===== src/rtl/led_pkg.sv =====
// Shared encodings for the LED sequencer: engine modes, CPU register map,
// controller states and the bounce direction.
package led_pkg;

   typedef enum logic [1:0] {
      MODE_MANUAL = 2'd0,
      MODE_BLINK  = 2'd1,
      MODE_ROTATE = 2'd2,
      MODE_BOUNCE = 2'd3
   } mode_e;

   localparam logic [1:0] ADDR_MODE    = 2'd0;
   localparam logic [1:0] ADDR_PATTERN = 2'd1;
   localparam logic [1:0] ADDR_RATE    = 2'd2;
   localparam logic [1:0] ADDR_STATUS  = 2'd3;

   typedef enum logic {
      ST_INIT,
      ST_RUN
   } state_e;

   typedef enum logic {
      DIR_LEFT,
      DIR_RIGHT
   } dir_e;

   // True when exactly one bit of v is set.
   function automatic logic is_one_hot(input logic [7:0] v);
      return (v != 8'h00) && ((v & (v - 8'h01)) == 8'h00);
   endfunction

endpackage


===== src/rtl/led_tick_gen.sv =====
// Step timebase: a prescaler producing base ticks every CLK_DIV clocks and a
// rate counter producing one step pulse every RATE ticks (RATE=0 acts as 1).
module led_tick_gen #(
   parameter int CLK_DIV = 25000000,
   parameter int RATE_W  = 8
) (
   input  logic              clk,
   input  logic              rst,
   input  logic              clr,
   input  logic              en,
   input  logic [RATE_W-1:0] rate,
   output logic              step
);

   localparam int PRE_W = (CLK_DIV > 1) ? $clog2(CLK_DIV) : 1;
   localparam logic [PRE_W-1:0] PRE_LAST = PRE_W'(CLK_DIV - 1);

   logic [PRE_W-1:0]  pre_q,      pre_d;
   logic [RATE_W-1:0] rate_cnt_q, rate_cnt_d;
   logic [RATE_W-1:0] rate_eff;
   logic              tick;
   logic              wrap;

   // NOTE: every signal written here gets a default first, so no path leaves
   // a value unassigned and no latch is inferred.
   always_comb begin
      rate_eff   = (rate == '0) ? RATE_W'(1) : rate;
      tick       = en && (pre_q == PRE_LAST);
      wrap       = tick && (rate_cnt_q >= rate_eff - RATE_W'(1));
      pre_d      = pre_q;
      rate_cnt_d = rate_cnt_q;
      if (clr) begin
         pre_d      = '0;
         rate_cnt_d = '0;
      end else if (en) begin
         pre_d = tick ? '0 : pre_q + PRE_W'(1);
         if (tick) begin
            rate_cnt_d = wrap ? '0 : rate_cnt_q + RATE_W'(1);
         end
      end
   end

   // A clear restarts the timebase, so a wrap coinciding with it is dropped.
   assign step = wrap && !clr;

   // NOTE: sequential state uses non-blocking assignments only, so every flop
   // samples the pre-edge value of the others.
   always_ff @(posedge clk) begin
      if (rst) begin
         pre_q      <= '0;
         rate_cnt_q <= '0;
      end else begin
         pre_q      <= pre_d;
         rate_cnt_q <= rate_cnt_d;
      end
   end

endmodule


===== src/rtl/led_sequencer.sv =====
// LED output controller: CPU register file plus a pattern engine that share
// the single write port (led_data/led_we) of the downstream LED register.
module led_sequencer
   import led_pkg::*;
#(
   parameter int CLK_DIV = 25000000,
   parameter int RATE_W  = 8
) (
   input  logic       clk,
   input  logic       rst,
   input  logic       cpu_we,
   input  logic [1:0] cpu_addr,
   input  logic [7:0] cpu_wdata,
   output logic [7:0] cpu_rdata,
   output logic [7:0] led_data,
   output logic       led_we
);

   state_e            state_q,   state_d;
   mode_e             mode_q,    mode_d;
   logic [7:0]        pattern_q, pattern_d;
   logic [RATE_W-1:0] rate_q,    rate_d;
   logic [7:0]        shadow_q,  shadow_d;
   dir_e              dir_q,     dir_d;
   logic              led_we_q,  led_we_d;

   logic  mode_wr, pat_wr, rate_wr, clr, step;
   mode_e new_mode;
   dir_e  bounce_dir;

   assign mode_wr  = cpu_we && (cpu_addr == ADDR_MODE);
   assign pat_wr   = cpu_we && (cpu_addr == ADDR_PATTERN);
   assign rate_wr  = cpu_we && (cpu_addr == ADDR_RATE);
   assign clr      = mode_wr || pat_wr || rate_wr;
   assign new_mode = mode_e'(cpu_wdata[1:0]);

   led_tick_gen #(
      .CLK_DIV (CLK_DIV),
      .RATE_W  (RATE_W)
   ) u_tick_gen (
      .clk  (clk),
      .rst  (rst),
      .clr  (clr),
      .en   (mode_q != MODE_MANUAL),
      .rate (rate_q),
      .step (step)
   );

   always_comb begin
      state_d    = state_q;
      mode_d     = mode_q;
      pattern_d  = pattern_q;
      rate_d     = rate_q;
      shadow_d   = shadow_q;
      dir_d      = dir_q;
      led_we_d   = 1'b0;
      bounce_dir = dir_q;

      if (mode_wr) mode_d    = new_mode;
      if (pat_wr)  pattern_d = cpu_wdata;
      if (rate_wr) rate_d    = RATE_W'(cpu_wdata);

      case (state_q)
         // The LED register powers up unknown, so the first cycle clears it.
         ST_INIT: begin
            shadow_d = 8'h00;
            led_we_d = 1'b1;
            state_d  = ST_RUN;
         end
         ST_RUN: begin
            if (pat_wr) begin
               shadow_d = cpu_wdata;
               led_we_d = 1'b1;
            end else if (mode_wr && (new_mode != mode_q)) begin
               shadow_d = pattern_q;
               dir_d    = DIR_LEFT;
               led_we_d = 1'b1;
            end else if (step) begin
               led_we_d = (mode_q != MODE_MANUAL);
               case (mode_q)
                  MODE_BLINK:  shadow_d = (shadow_q != 8'h00) ? 8'h00 : pattern_q;
                  MODE_ROTATE: shadow_d = {shadow_q[6:0], shadow_q[7]};
                  MODE_BOUNCE: begin
                     if (!is_one_hot(shadow_q)) begin
                        shadow_d = 8'h01;
                        dir_d    = DIR_LEFT;
                     end else begin
                        // The end bits force the direction, so a pattern
                        // loaded at either end never shifts out.
                        if (shadow_q[7])      bounce_dir = DIR_RIGHT;
                        else if (shadow_q[0]) bounce_dir = DIR_LEFT;
                        dir_d    = bounce_dir;
                        shadow_d = (bounce_dir == DIR_LEFT) ? (shadow_q << 1)
                                                            : (shadow_q >> 1);
                     end
                  end
                  default: shadow_d = shadow_q;
               endcase
            end
         end
         default: state_d = ST_INIT;
      endcase
   end

   always_ff @(posedge clk) begin
      if (rst) begin
         state_q   <= ST_INIT;
         mode_q    <= MODE_MANUAL;
         pattern_q <= 8'h00;
         rate_q    <= RATE_W'(1);
         shadow_q  <= 8'h00;
         dir_q     <= DIR_LEFT;
         led_we_q  <= 1'b0;
      end else begin
         state_q   <= state_d;
         mode_q    <= mode_d;
         pattern_q <= pattern_d;
         rate_q    <= rate_d;
         shadow_q  <= shadow_d;
         dir_q     <= dir_d;
         led_we_q  <= led_we_d;
      end
   end

   always_comb begin
      cpu_rdata = 8'h00;
      case (cpu_addr)
         ADDR_MODE:    cpu_rdata = {6'b0, mode_q};
         ADDR_PATTERN: cpu_rdata = pattern_q;
         ADDR_RATE:    cpu_rdata = 8'(rate_q);
         default:      cpu_rdata = shadow_q;
      endcase
   end

   assign led_data = shadow_q;
   assign led_we   = led_we_q;

endmodule

===== config.mk =====
export PLATFORM = asap7
export DESIGN_NAME = led_sequencer
export DESIGN_NICKNAME = d
export VERILOG_FILES = /design/src/rtl/led_pkg.sv /design/src/rtl/led_tick_gen.sv /design/src/rtl/led_sequencer.sv
export SDC_FILE = /design/constraint.sdc
export NUM_CORES = 1
export LEC_CHECK = 0
export BUFFER_PORTS_ARGS = -buffer_cell BUFx2_ASAP7_75t_R
export CORE_MARGIN = 1
export CORE_UTILIZATION = 45
export CORNER = BC
export DETAILED_ROUTE_END_ITERATION = 6
export PLACE_DENSITY = 0.76
export SLEW_MARGIN = 0
export SYNTH_ARGS = -nofsm -noshare
export SYNTH_HDL_FRONTEND = slang
export SYNTH_SLANG_ARGS = --single-unit

===== constraint.sdc =====
# times in ps, capacitances in fF
create_clock -name clk -period 620 [get_ports clk]
set_input_delay 124 -clock clk [delete_from_list [all_inputs] [get_ports clk]]
set_output_delay 124 -clock clk [all_outputs]
set_load 0.5 [all_outputs]

==> results of run 1 <==
==> power groups by stage <==
stage / Combinational (W) / Sequential [W] / Clock (W)
2_1_floorplan: 0.0000511 / 0.000163 / 0
3_3_place_gp: 0.0000521 / 0.000169 / 0
6_report: 0.0000530 / 0.000164 / 0.000158
4_1_cts: 0.0000526 / 0.000164 / 0.000159
5_1_grt: 0.0000550 / 0.000164 / 0.000164
3_5_place_dp: 0.0000524 / 0.000169 / 0
==> cells in the final DEF (no fill, tap or decap), types with 2 or more instances in the layout <==
master and n:
NAND3x1 3, AND4x1 12, BUFx24 2, OAI21x1 11, AND2x2 16, BUFx12 2
XNOR2x2 2, OA21x2 20, BUFx4 9, AOI211x1 4, OR5x1 7, AO32x1 9
NOR2x1 16, AO21x1 14, DFFHQNx1 62, OR3x1 27, NAND2x1 65, INVx1 32
AND3x1 30, OR2x2 16, AND5x1 4, OA211x2 23, XOR2x2 10, AOI21x1 6
BUFx2 29, OR4x1 19
==> stage by stage <==
step | setup WS (ps) | utilization, % | power (W) | instances | hold slack [ps]
after floorplan | 270 | - | 0.000214 | 448 | 42.1
after global placement | 250 | 48.0 | 0.000221 | 527 | 45.5
after detailed placement | 245 | 48.0 | 0.000221 | 527 | 46.3
after CTS | 248 | 50.0 | 0.000375 | 541 | 46.6
after global routing | 242 | 50.0 | 0.000383 | 541 | 47.9
final | 245 | 50.0 | 0.000375 | 541 | 46.4
==> how the worst max path moves through the flow <==
| stage | start | slack (ps) | depth (start not counted) | endpoint |
|---|---|---|---|---|
| floorplan | cpu_addr[1] | 270 | 10 | led_data[7]$_SDFFE_PP0P_ |
| global placement | cpu_addr[1] | 250 | 8 | led_data[5]$_SDFFE_PP0P_ |
| detailed placement | cpu_addr[1] | 245 | 8 | led_data[5]$_SDFFE_PP0P_ |
| CTS | cpu_addr[1] | 248 | 5 | cpu_rdata[6] |
| global route | cpu_addr[1] | 242 | 5 | cpu_rdata[6] |
| finish | cpu_addr[1] | 245 | 5 | cpu_rdata[6] |
==> flip-flops by register name, summed over array words and instances, names as in the netlist <==
name                   flops
rate_q                     8
led_we                     1
mode_q                     2
dir_q                      1
u_tick_gen.pre_q          25
state_q                    1
u_tick_gen.rate_cnt_q      8
led_data                   8
pattern_q                  8
==> layout make-up <==
| type | count | area share [%] |
|---|---|---|
| Clock buffer | 14 | 4.00 |
| Inverter | 32 | 2.35 |
| Multi-Input combinational cell | 324 | 55.8 |
| Sequential cell | 62 | 30.4 |
| Tap cell | 80 | 3.92 |
| Timing Repair Buffer | 29 | 3.56 |
==> worst min-delay path, delay by kind of cell (launching register included) <==
kind | cells | cell delay [ps]
AND/OR/NAND/NOR | 1 | 12
AO/OA/AOI/OAI | 1 | 7
flip-flops | 1 | 40
==> cells by family (layout without fill, tap and decap cells) <==
kind of cell               Yosys count  count (layout)  share of synthesized area [%]
and+or+nand+nor                    217             217                           36.6
AOI/OAI and AO/OA                   94              94                           20.0
DFF                                 62              62                           32.9
buffers and inverters               62              75                           6.67
xor gates and xnor gates            12              12                           3.51
adders and majority gates            1               1                          0.239
==> per-layer routing <==
layer	track usage, %	vias up	part of all wire (%)
M7	0	-	0
M6	0	0	0
M5	3.07	0	3.7
M3	15.1	236	48
M4	1.86	40	11
M2	18.7	2170	37
M1	-	1613	-
==> cells in the mapped netlist (all sizes together) <==
library cell  count
OAI21            11
OR4              19
XNOR2             2
AOI21             6
AOI22             1
AND4             12
BUF              30
AO21             14
NOR3              1
OR3              27
DFFHQN           62
OA222             1
AND3             30
XOR2             10
OA31              1
AO222             1
NOR2             16
MAJ               1
NAND3             3
AND5              4
AND2             17
AOI221            1
INV              32
NAND2            65
OR2              16
AOI211            4
OA33              1
AO32              9
OA21             20
OA211            23
OR5               7
AO31              1
==> impl_metrics.yaml, run 1 <==
run_status:
  outcome: "finished, final reports clean"
logic_synthesis:
  syn_inst: 448
  ys_types: 34
  netlist_area_um2: 54.9
  syn-num-nets: 461
  seq_area_frac_synth_pct: 32.9
  synth_top_cell_area_share_pct: 32.9
  synth_seq_cells: 62
  syn_avg_cell_area_um2: 0.122
  synth_area_leaders: "DFFHQNx1 33%, NAND2x1 10%, OA211x2 4.9%, AND3x1 4.8%, OR3x1 4.3%"
  yosysTopAreaCell: "DFFHQNx1"
  yosysWarnings: 1
floorplanning:
  fp-row-count: 40
  chipHeight_um: 13.0
  initial_utilization_pct: 46.1
  die_area_um2: 170
  die_w_um: 13.0
  io-pin-count: 30
  coreArea_um2: 119
place:
  place_congestion: 0.593
  postPlaceCellArea_um2: 57.1
  portBuffers: 29
  place_hpwl_um: 805
clocking:
  htree_levels: 3
  cts_root_buffer: "BUFx4"
  cts.sinks: 62
  clkTransAtPathRegs_ps: 16
  cts_resized: 0
  cts_tree: "built"
  clockBufferDepth: 2
  cts_hold_buffers: 0
  post-cts-setup-buffers: 0
  clk_latency_ps: 46
  numCtsBuffers: 9
timing:
  finalHoldViolCount: 0
  drv_slew: 0
  rsz0062_at_grt: "false"
  post-route-period-util_pct: 60.4
  max_slew_margin_pct: 60.0
  finClkSkew_ps: 2.66
  post-route-min-period_ps: 375
  max_clock_freq_ghz: 2.67
  fin_tns_setup_ps: 0
  finalSetupViolCount: 0
  worst_pin_slew_ps: 128
global_routing:
  grt_pass1_wl_mm: 1.74
  grt_start_max_net_pins: 24
  grt.overflow.total: 0
  track_usage_pct: 7.91
  grt_pass1_vias: 3718
critical_path:
  cp.buffers_inverters: 3
  crit_path_frequent_cell: "BUFx2"
  r2r_setup_slack_ps: 278
  path_max_fanout: 18
  crit_path_cell_trace: "BUFx2 -> INVx1 -> NAND2x1 -> AO32x1 -> BUFx2"
  cp_slowest_cell: "INVx1"
  cp-end-kind: "primary output"
  cp.required_ps: 496
  crit_path_start_kind: "input port"
  cp_top_family: "buffers and inverters"
  ff2ff_path_depth: 8
  regToRegStartpoint: "mode_q[0]$_SDFFE_PP0P_"
  crit_arrival_ps: 251
  critical_path_class: "in2out"
  cpPeakStageDelay_ps: 40
  worstReg2RegEnd: "u_tick_gen.pre_q[24]$_SDFFE_PP0P_"
finish:
  fin_nets: 471
  diodes: 0
  final_area_um2: 59.4
  area_delta_synth_final_pct: 8.32
  multi_input_area_um2: 33.1
  seq_area_um2: 18.1
  num-fill-cells: 604
  drive_gt1_share_pct: 29.7
flow_run:
  drv_cap: 0
drt:
  drtAntennaViolNets: 0
  wl_m4_um: 113
  wl_m2_um: 400
  wl_m3_um: 514
  drt-total-wl_mm: 1.07
  drc: 0
  drt-vias-per-instance: 7.50
  first_pass_iters: 4
  drt_first_iter_violations: 83
  wl_per_cell_um: 1.98
  vias: 4059
pwr:
  clkPwrFrac_pct: 42.2
  swShare_pct: 24.4
  seq_power_share_pct: 43.7
  power.leakage_nw: 37.7
  p_switching_w: 0.0000914
  peakVddDrop_mv: 1.97
  pwr_density_cell_mw_per_mm2: 6310
  p_comb_share_pct: 14.1
  cell_internal_pwr_w: 0.000284
min_path:
  hold_class: "reg2reg"
  hold_depth: 2
  min_from: "u_tick_gen.pre_q[5]$_SDFFE_PP0P_"
  min_to: "u_tick_gen.pre_q[5]$_SDFFE_PP0P_"
No activity file was read; power rests on OpenSTA's default activity.
==> run 2, diff against run 1 <==
==> constraint.sdc (replaced) <==
# times in ps, capacitances in fF
create_clock -name clk -period 365 [get_ports clk]
set_input_delay 73 -clock clk [delete_from_list [all_inputs] [get_ports clk]]
set_output_delay 73 -clock clk [all_outputs]
set_load 0.5 [all_outputs]
==> run 2 against run 1 <==
  * Sequential cell count stayed put
  * Sequential share of layout area is 0.12 points lower
  * Clock-buffer cell count is 1 lower
  * Setup slack worse by 200 ps
  * Register-to-register slack worse by 240 ps
  * Die area stayed put
  * Utilization is 0.20 points higher
  * Global-route usage hardly changed
  * Non-clock buffer count is 5 higher
  * Critical path type is now reg2reg
  * Critical endpoint is now u_tick_gen.pre_q[24]$_SDFFE_PP0P_
==> impl_metrics.yaml, run 2 (synthesis gave the netlist of run 1 again) <==
run_status:
  outcome: "finished, final reports clean"
flow_run:
  drv_cap: 0
clocking:
  cts_root_buffer: "BUFx4"
  clk_latency_ps: 46
  cts_tree: "built"
  cts_hold_buffers: 0
  numCtsBuffers: 9
  clkTransAtPathRegs_ps: 16
  clockBufferDepth: 2
  cts_resized: 0
  cts.sinks: 62
  htree_levels: 3
  post-cts-setup-buffers: 0
global_routing:
  grt_pass1_vias: 3754
  grt.overflow.total: 0
  grt_start_max_net_pins: 23
  track_usage_pct: 7.91
  grt_pass1_wl_mm: 1.73
place:
  place_ws_ps: 40.4
  portBuffers: 29
  place_inst: 532
  place_congestion: 0.577
  place_hpwl_um: 792
drt:
  wl_m2_um: 412
  drc: 0
  drt-vias-per-instance: 7.44
  vias: 4062
  first_pass_iters: 4
  wl_m3_um: 521
  wl_m4_um: 85
  wl_per_cell_um: 1.93
  drtAntennaViolNets: 0
  drt_first_iter_violations: 144
  drt-total-wl_mm: 1.05
critical_path:
  crit_arrival_ps: 362
  crit_path_start_kind: "register"
  critical_path_class: "reg2reg"
  cp-end-kind: "register"
  cp.required_ps: 404
  path_max_fanout: 6
floorplanning:
  coreArea_um2: 119
  initial_utilization_pct: 46.1
  die_area_um2: 170
  die_w_um: 13.0
  chipHeight_um: 13.0
  fp-row-count: 40
  io-pin-count: 30
finish:
  top_register: "u_tick_gen.pre_q"
  area_delta_synth_final_pct: 8.74
  seq_area_um2: 18.1
  drive_gt1_share_pct: 30.5
  diodes: 0
  final_common_cell: "NAND2x1"
  fin_cells: 546
  layout_common_cells: "65 x NAND2x1, 62 x DFFHQNx1, 32 x INVx1"
  largest_reg_flops: 25
  fin_nets: 476
  num-fill-cells: 600
  multi_input_area_um2: 33.1
timing:
  finalHoldViolCount: 0
  post-route-period-util_pct: 88.7
  worst_pin_slew_ps: 105
  post-route-min-period_ps: 324
  drv_slew: 0
  finalSetupViolCount: 0
  max_slew_margin_pct: 67.1
  finClkSkew_ps: 2.69
  max_clock_freq_ghz: 3.09
  fin_tns_setup_ps: 0
  rsz0062_at_grt: "false"
  worst_slack_ps: 41.4
pwr:
  power.leakage_nw: 37.9
  peakVddDrop_mv: 3.48
  pwr_density_cell_mw_per_mm2: 10300
min_path:
  hold_class: "reg2reg"
-- run 2: changes by cell type in the layout (fill, tap and decap cells not counted) --
cell	previous run	this run
BUFx3	0	5
BUFx12	2	1
BUFx2	29	30
BUFx4f	1	0
INVx3	0	1
-- run 2: worst max-delay path, stage by stage, from the launching register on --
cell and delay (ps):
DFFHQNx1 45, OR4x1 31, OR5x1 46, OR4x1 41
OR5x1 46, OR4x1 38, OR3x1 27, XOR2x2 25
AND2x2 14
-- run 2: layout make-up --
| type | count | area share, % |
|---|---|---|
| Multi-Input combinational cell | 324 | 55.5 |
| Clock inverter | 1 | 0.122 |
| Clock buffer | 13 | 3.52 |
| Sequential cell | 62 | 30.3 |
| Tap cell | 80 | 3.91 |
| Inverter | 32 | 2.35 |
| Timing Repair Buffer | 34 | 4.28 |
-- run 2: worst paths after layout --
check | startpoint | endpoint | slack, ps | depth (start not counted)
max | u_tick_gen.pre_q[4]$_SDFFE_PP0P_ | u_tick_gen.pre_q[24]$_SDFFE_PP0P_ | 41 | 8
min | pattern_q[5]$_SDFFE_PP0P_ | pattern_q[5]$_SDFFE_PP0P_ | 45 | 1
max reg2reg | u_tick_gen.pre_q[4]$_SDFFE_PP0P_ | u_tick_gen.pre_q[24]$_SDFFE_PP0P_ | 41 | 8
min reg2reg | pattern_q[5]$_SDFFE_PP0P_ | pattern_q[5]$_SDFFE_PP0P_ | 45 | 1
-- run 2: power by group --
group / internal (W) / switching [W] / total (W)
combinational: 0.0000447 / 0.0000476 / 0.0000924
sequential: 0.000264 / 0.0000130 / 0.000277
clock: 0.000155 / 0.0000937 / 0.000248
total: 0.000463 / 0.000154 / 0.000617
-- run 2: routing by layer --
layer	vias up	part of all wire, %	global-route usage (%)
M7	-	0	0
M4	34	8.1	2.24
M1	1623	-	-
M2	2171	39	17.9
M6	0	0	0
M5	2	3.2	2.80
M3	232	49	15.7
-- run 2: stage by stage --
stage | cell area (um2) | util (%) | power (W) | hold slack (ps)
5_1_grt | 59.7 | 50.2 | 0.000633 | 46.4
6_report | 59.7 | 50.2 | 0.000617 | 45.2
4_1_cts | 59.7 | 50.2 | 0.000619 | 45.4
3_3_place_gp | 57.5 | 48.3 | 0.000376 | 45.1
2_1_floorplan | 54.9 | - | 0.000363 | 42.1
3_5_place_dp | 57.5 | 48.3 | 0.000377 | 44.6
==> run 3, diff against run 2 <==
--- a/config.mk
+++ b/config.mk
@@ -6,11 +6,13 @@
 export NUM_CORES = 1
 export LEC_CHECK = 0
 export BUFFER_PORTS_ARGS = -buffer_cell BUFx2_ASAP7_75t_R
+export CAP_MARGIN = 20
 export CORE_MARGIN = 1
 export CORE_UTILIZATION = 45
 export CORNER = BC
 export DETAILED_ROUTE_END_ITERATION = 6
 export PLACE_DENSITY = 0.76
+export REMOVE_ABC_BUFFERS = 1
 export SLEW_MARGIN = 0
 export SYNTH_ARGS = -nofsm -noshare
 export SYNTH_HDL_FRONTEND = slang
==> constraint.sdc (replaced) <==
# times in ps, capacitances in fF
create_clock -name clk -period 370 [get_ports clk]
set_input_delay 74 -clock clk [delete_from_list [all_inputs] [get_ports clk]]
set_output_delay 74 -clock clk [all_outputs]
set_load 0.5 [all_outputs]
==> run 3 against run 2 <==
  * Global-route usage barely moved
  * Worst hold slack worse by 0.37 ps
  * Critical path depth stayed put
  * First-iteration DRC count shrank 26%
  * Die area did not move
  * Largest cell class unchanged
  * Largest power group unchanged
==> impl_metrics.yaml, run 3 (synthesis gave the netlist of run 1 again) <==
clocking:
  clockBufferDepth: 2
  cts_resized: 0
  cts.sinks: 62
  clk_latency_ps: 48
  cts_tree: "built"
  numCtsBuffers: 9
  clkTransAtPathRegs_ps: 20
  cts_hold_buffers: 0
  cts_root_buffer: "BUFx4"
  htree_levels: 3
  post-cts-setup-buffers: 0
place:
  postPlaceCellArea_um2: 57.4
  portBuffers: 29
  place_hpwl_um: 784
  place_congestion: 0.553
  place_inst: 531
  place_ws_ps: 40.1
pwr:
  p_switching_w: 0.000175
  pwr_density_cell_mw_per_mm2: 9810
  p_comb_share_pct: 15.4
  cell_internal_pwr_w: 0.000410
  peakVddDrop_mv: 4.60
  power.leakage_nw: 37.5
  clkPwrFrac_pct: 38.0
  seq_power_share_pct: 46.6
  swShare_pct: 29.9
timing:
  post-route-period-util_pct: 89.7
  worst_slack_ps: 38.1
  finalHoldViolCount: 0
  fin_tns_setup_ps: 0
  finalSetupViolCount: 0
  rsz0062_at_grt: "false"
  max_slew_margin_pct: 70.1
  drv_slew: 0
  post-route-min-period_ps: 332
  max_clock_freq_ghz: 3.01
  finClkSkew_ps: 3.84
  worst_pin_slew_ps: 95.7
finish:
  layout_common_cells: "65 x NAND2x1, 62 x DFFHQNx1, 32 x INVx1"
  fin_nets: 475
  largest_reg_flops: 25
  diodes: 0
  fin_cells: 547
  final_common_cell: "NAND2x1"
  top_register: "u_tick_gen.pre_q"
  drive_gt1_share_pct: 30.6
  area_delta_synth_final_pct: 8.58
  final_area_um2: 59.6
floorplanning:
  die_area_um2: 170
  die_w_um: 13.0
  chipHeight_um: 13.0
  initial_utilization_pct: 46.1
  coreArea_um2: 119
  fp-row-count: 40
  io-pin-count: 30
global_routing:
  grt_pass1_wl_mm: 1.73
  grt.overflow.total: 0
  grt_pass1_vias: 3725
  track_usage_pct: 7.96
  grt_start_max_net_pins: 24
drt:
  wl_per_cell_um: 1.94
  drt_first_iter_violations: 107
  first_pass_iters: 4
  drc: 0
  drt-vias-per-instance: 7.53
  wl_m3_um: 521
  wl_m4_um: 103
  drt-total-wl_mm: 1.06
  wl_m2_um: 410
  vias: 4119
  drtAntennaViolNets: 0
critical_path:
  crit_arrival_ps: 372
  cp-end-kind: "register"
  cp.required_ps: 410
  crit_path_start_kind: "register"
  path_max_fanout: 7
  critical_path_class: "reg2reg"
min_path:
  hold_class: "in2reg"
flow_run:
  drv_cap: 0
run_status:
  outcome: "finished, final reports clean"
## run 3: layer usage
metal | up-vias | GRT usage [%] | share of wire [%]
M5 | 0 | 2.66 | 2.5
M2 | 2240 | 18.4 | 39
M6 | 0 | 0 | 0
M7 | - | 0 | 0
M1 | 1623 | - | -
M3 | 227 | 15.4 | 49
M4 | 29 | 2.52 | 9.7
## run 3: final timing paths
| kind | from | to | slack [ps] | cells after the start |
|---|---|---|---|---|
| worst min register to register | pattern_q[5]$_SDFFE_PP0P_ | pattern_q[5]$_SDFFE_PP0P_ | 45 | 1 |
| worst max register to register | mode_q[1]$_SDFFE_PP0P_ | u_tick_gen.pre_q[24]$_SDFFE_PP0P_ | 38 | 8 |
| worst max-delay path | mode_q[1]$_SDFFE_PP0P_ | u_tick_gen.pre_q[24]$_SDFFE_PP0P_ | 38 | 8 |
| worst min-delay path | cpu_wdata[5] | pattern_q[5]$_SDFFE_PP0P_ | 45 | 3 |
## run 3: layout make-up
cell class,instances,area (um2)
clock buffers,10,1.36
clock inverters,6,0.816
fillers,628,59.4
inverters,32,1.40
multi-input cells,324,33.1
flip-flops and latches,62,18.1
well taps,80,2.33
repair buffers,33,2.46
## run 3: worst max-delay path, stage by stage, from the launching register on
cell and delay [ps]:
DFFHQNx1 56, AND2x4 26, OR5x1 46, OR4x1 42
OR5x1 47, OR4x1 37, OR3x1 27, XOR2x2 26
AND2x2 14
## run 3: metrics by stage
step,util (%),total power [W],hold WS (ps)
after global placement,48.3,0.000370,44.4
after detailed placement,48.3,0.000371,43.8
after global routing,50.1,0.000600,42.1
after floorplan,-,0.000348,42.1
final,50.1,0.000584,44.8
after CTS,50.1,0.000587,43.1
## run 3: power groups by stage
stage | Sequential (W) | Combinational, W | Clock [W]
2_1_floorplan | 0.000280 | 0.0000681 | 0
6_report | 0.000272 | 0.0000900 | 0.000222
3_3_place_gp | 0.000282 | 0.0000886 | 0
5_1_grt | 0.000273 | 0.0000940 | 0.000233
4_1_cts | 0.000272 | 0.0000898 | 0.000225
3_5_place_dp | 0.000282 | 0.0000896 | 0
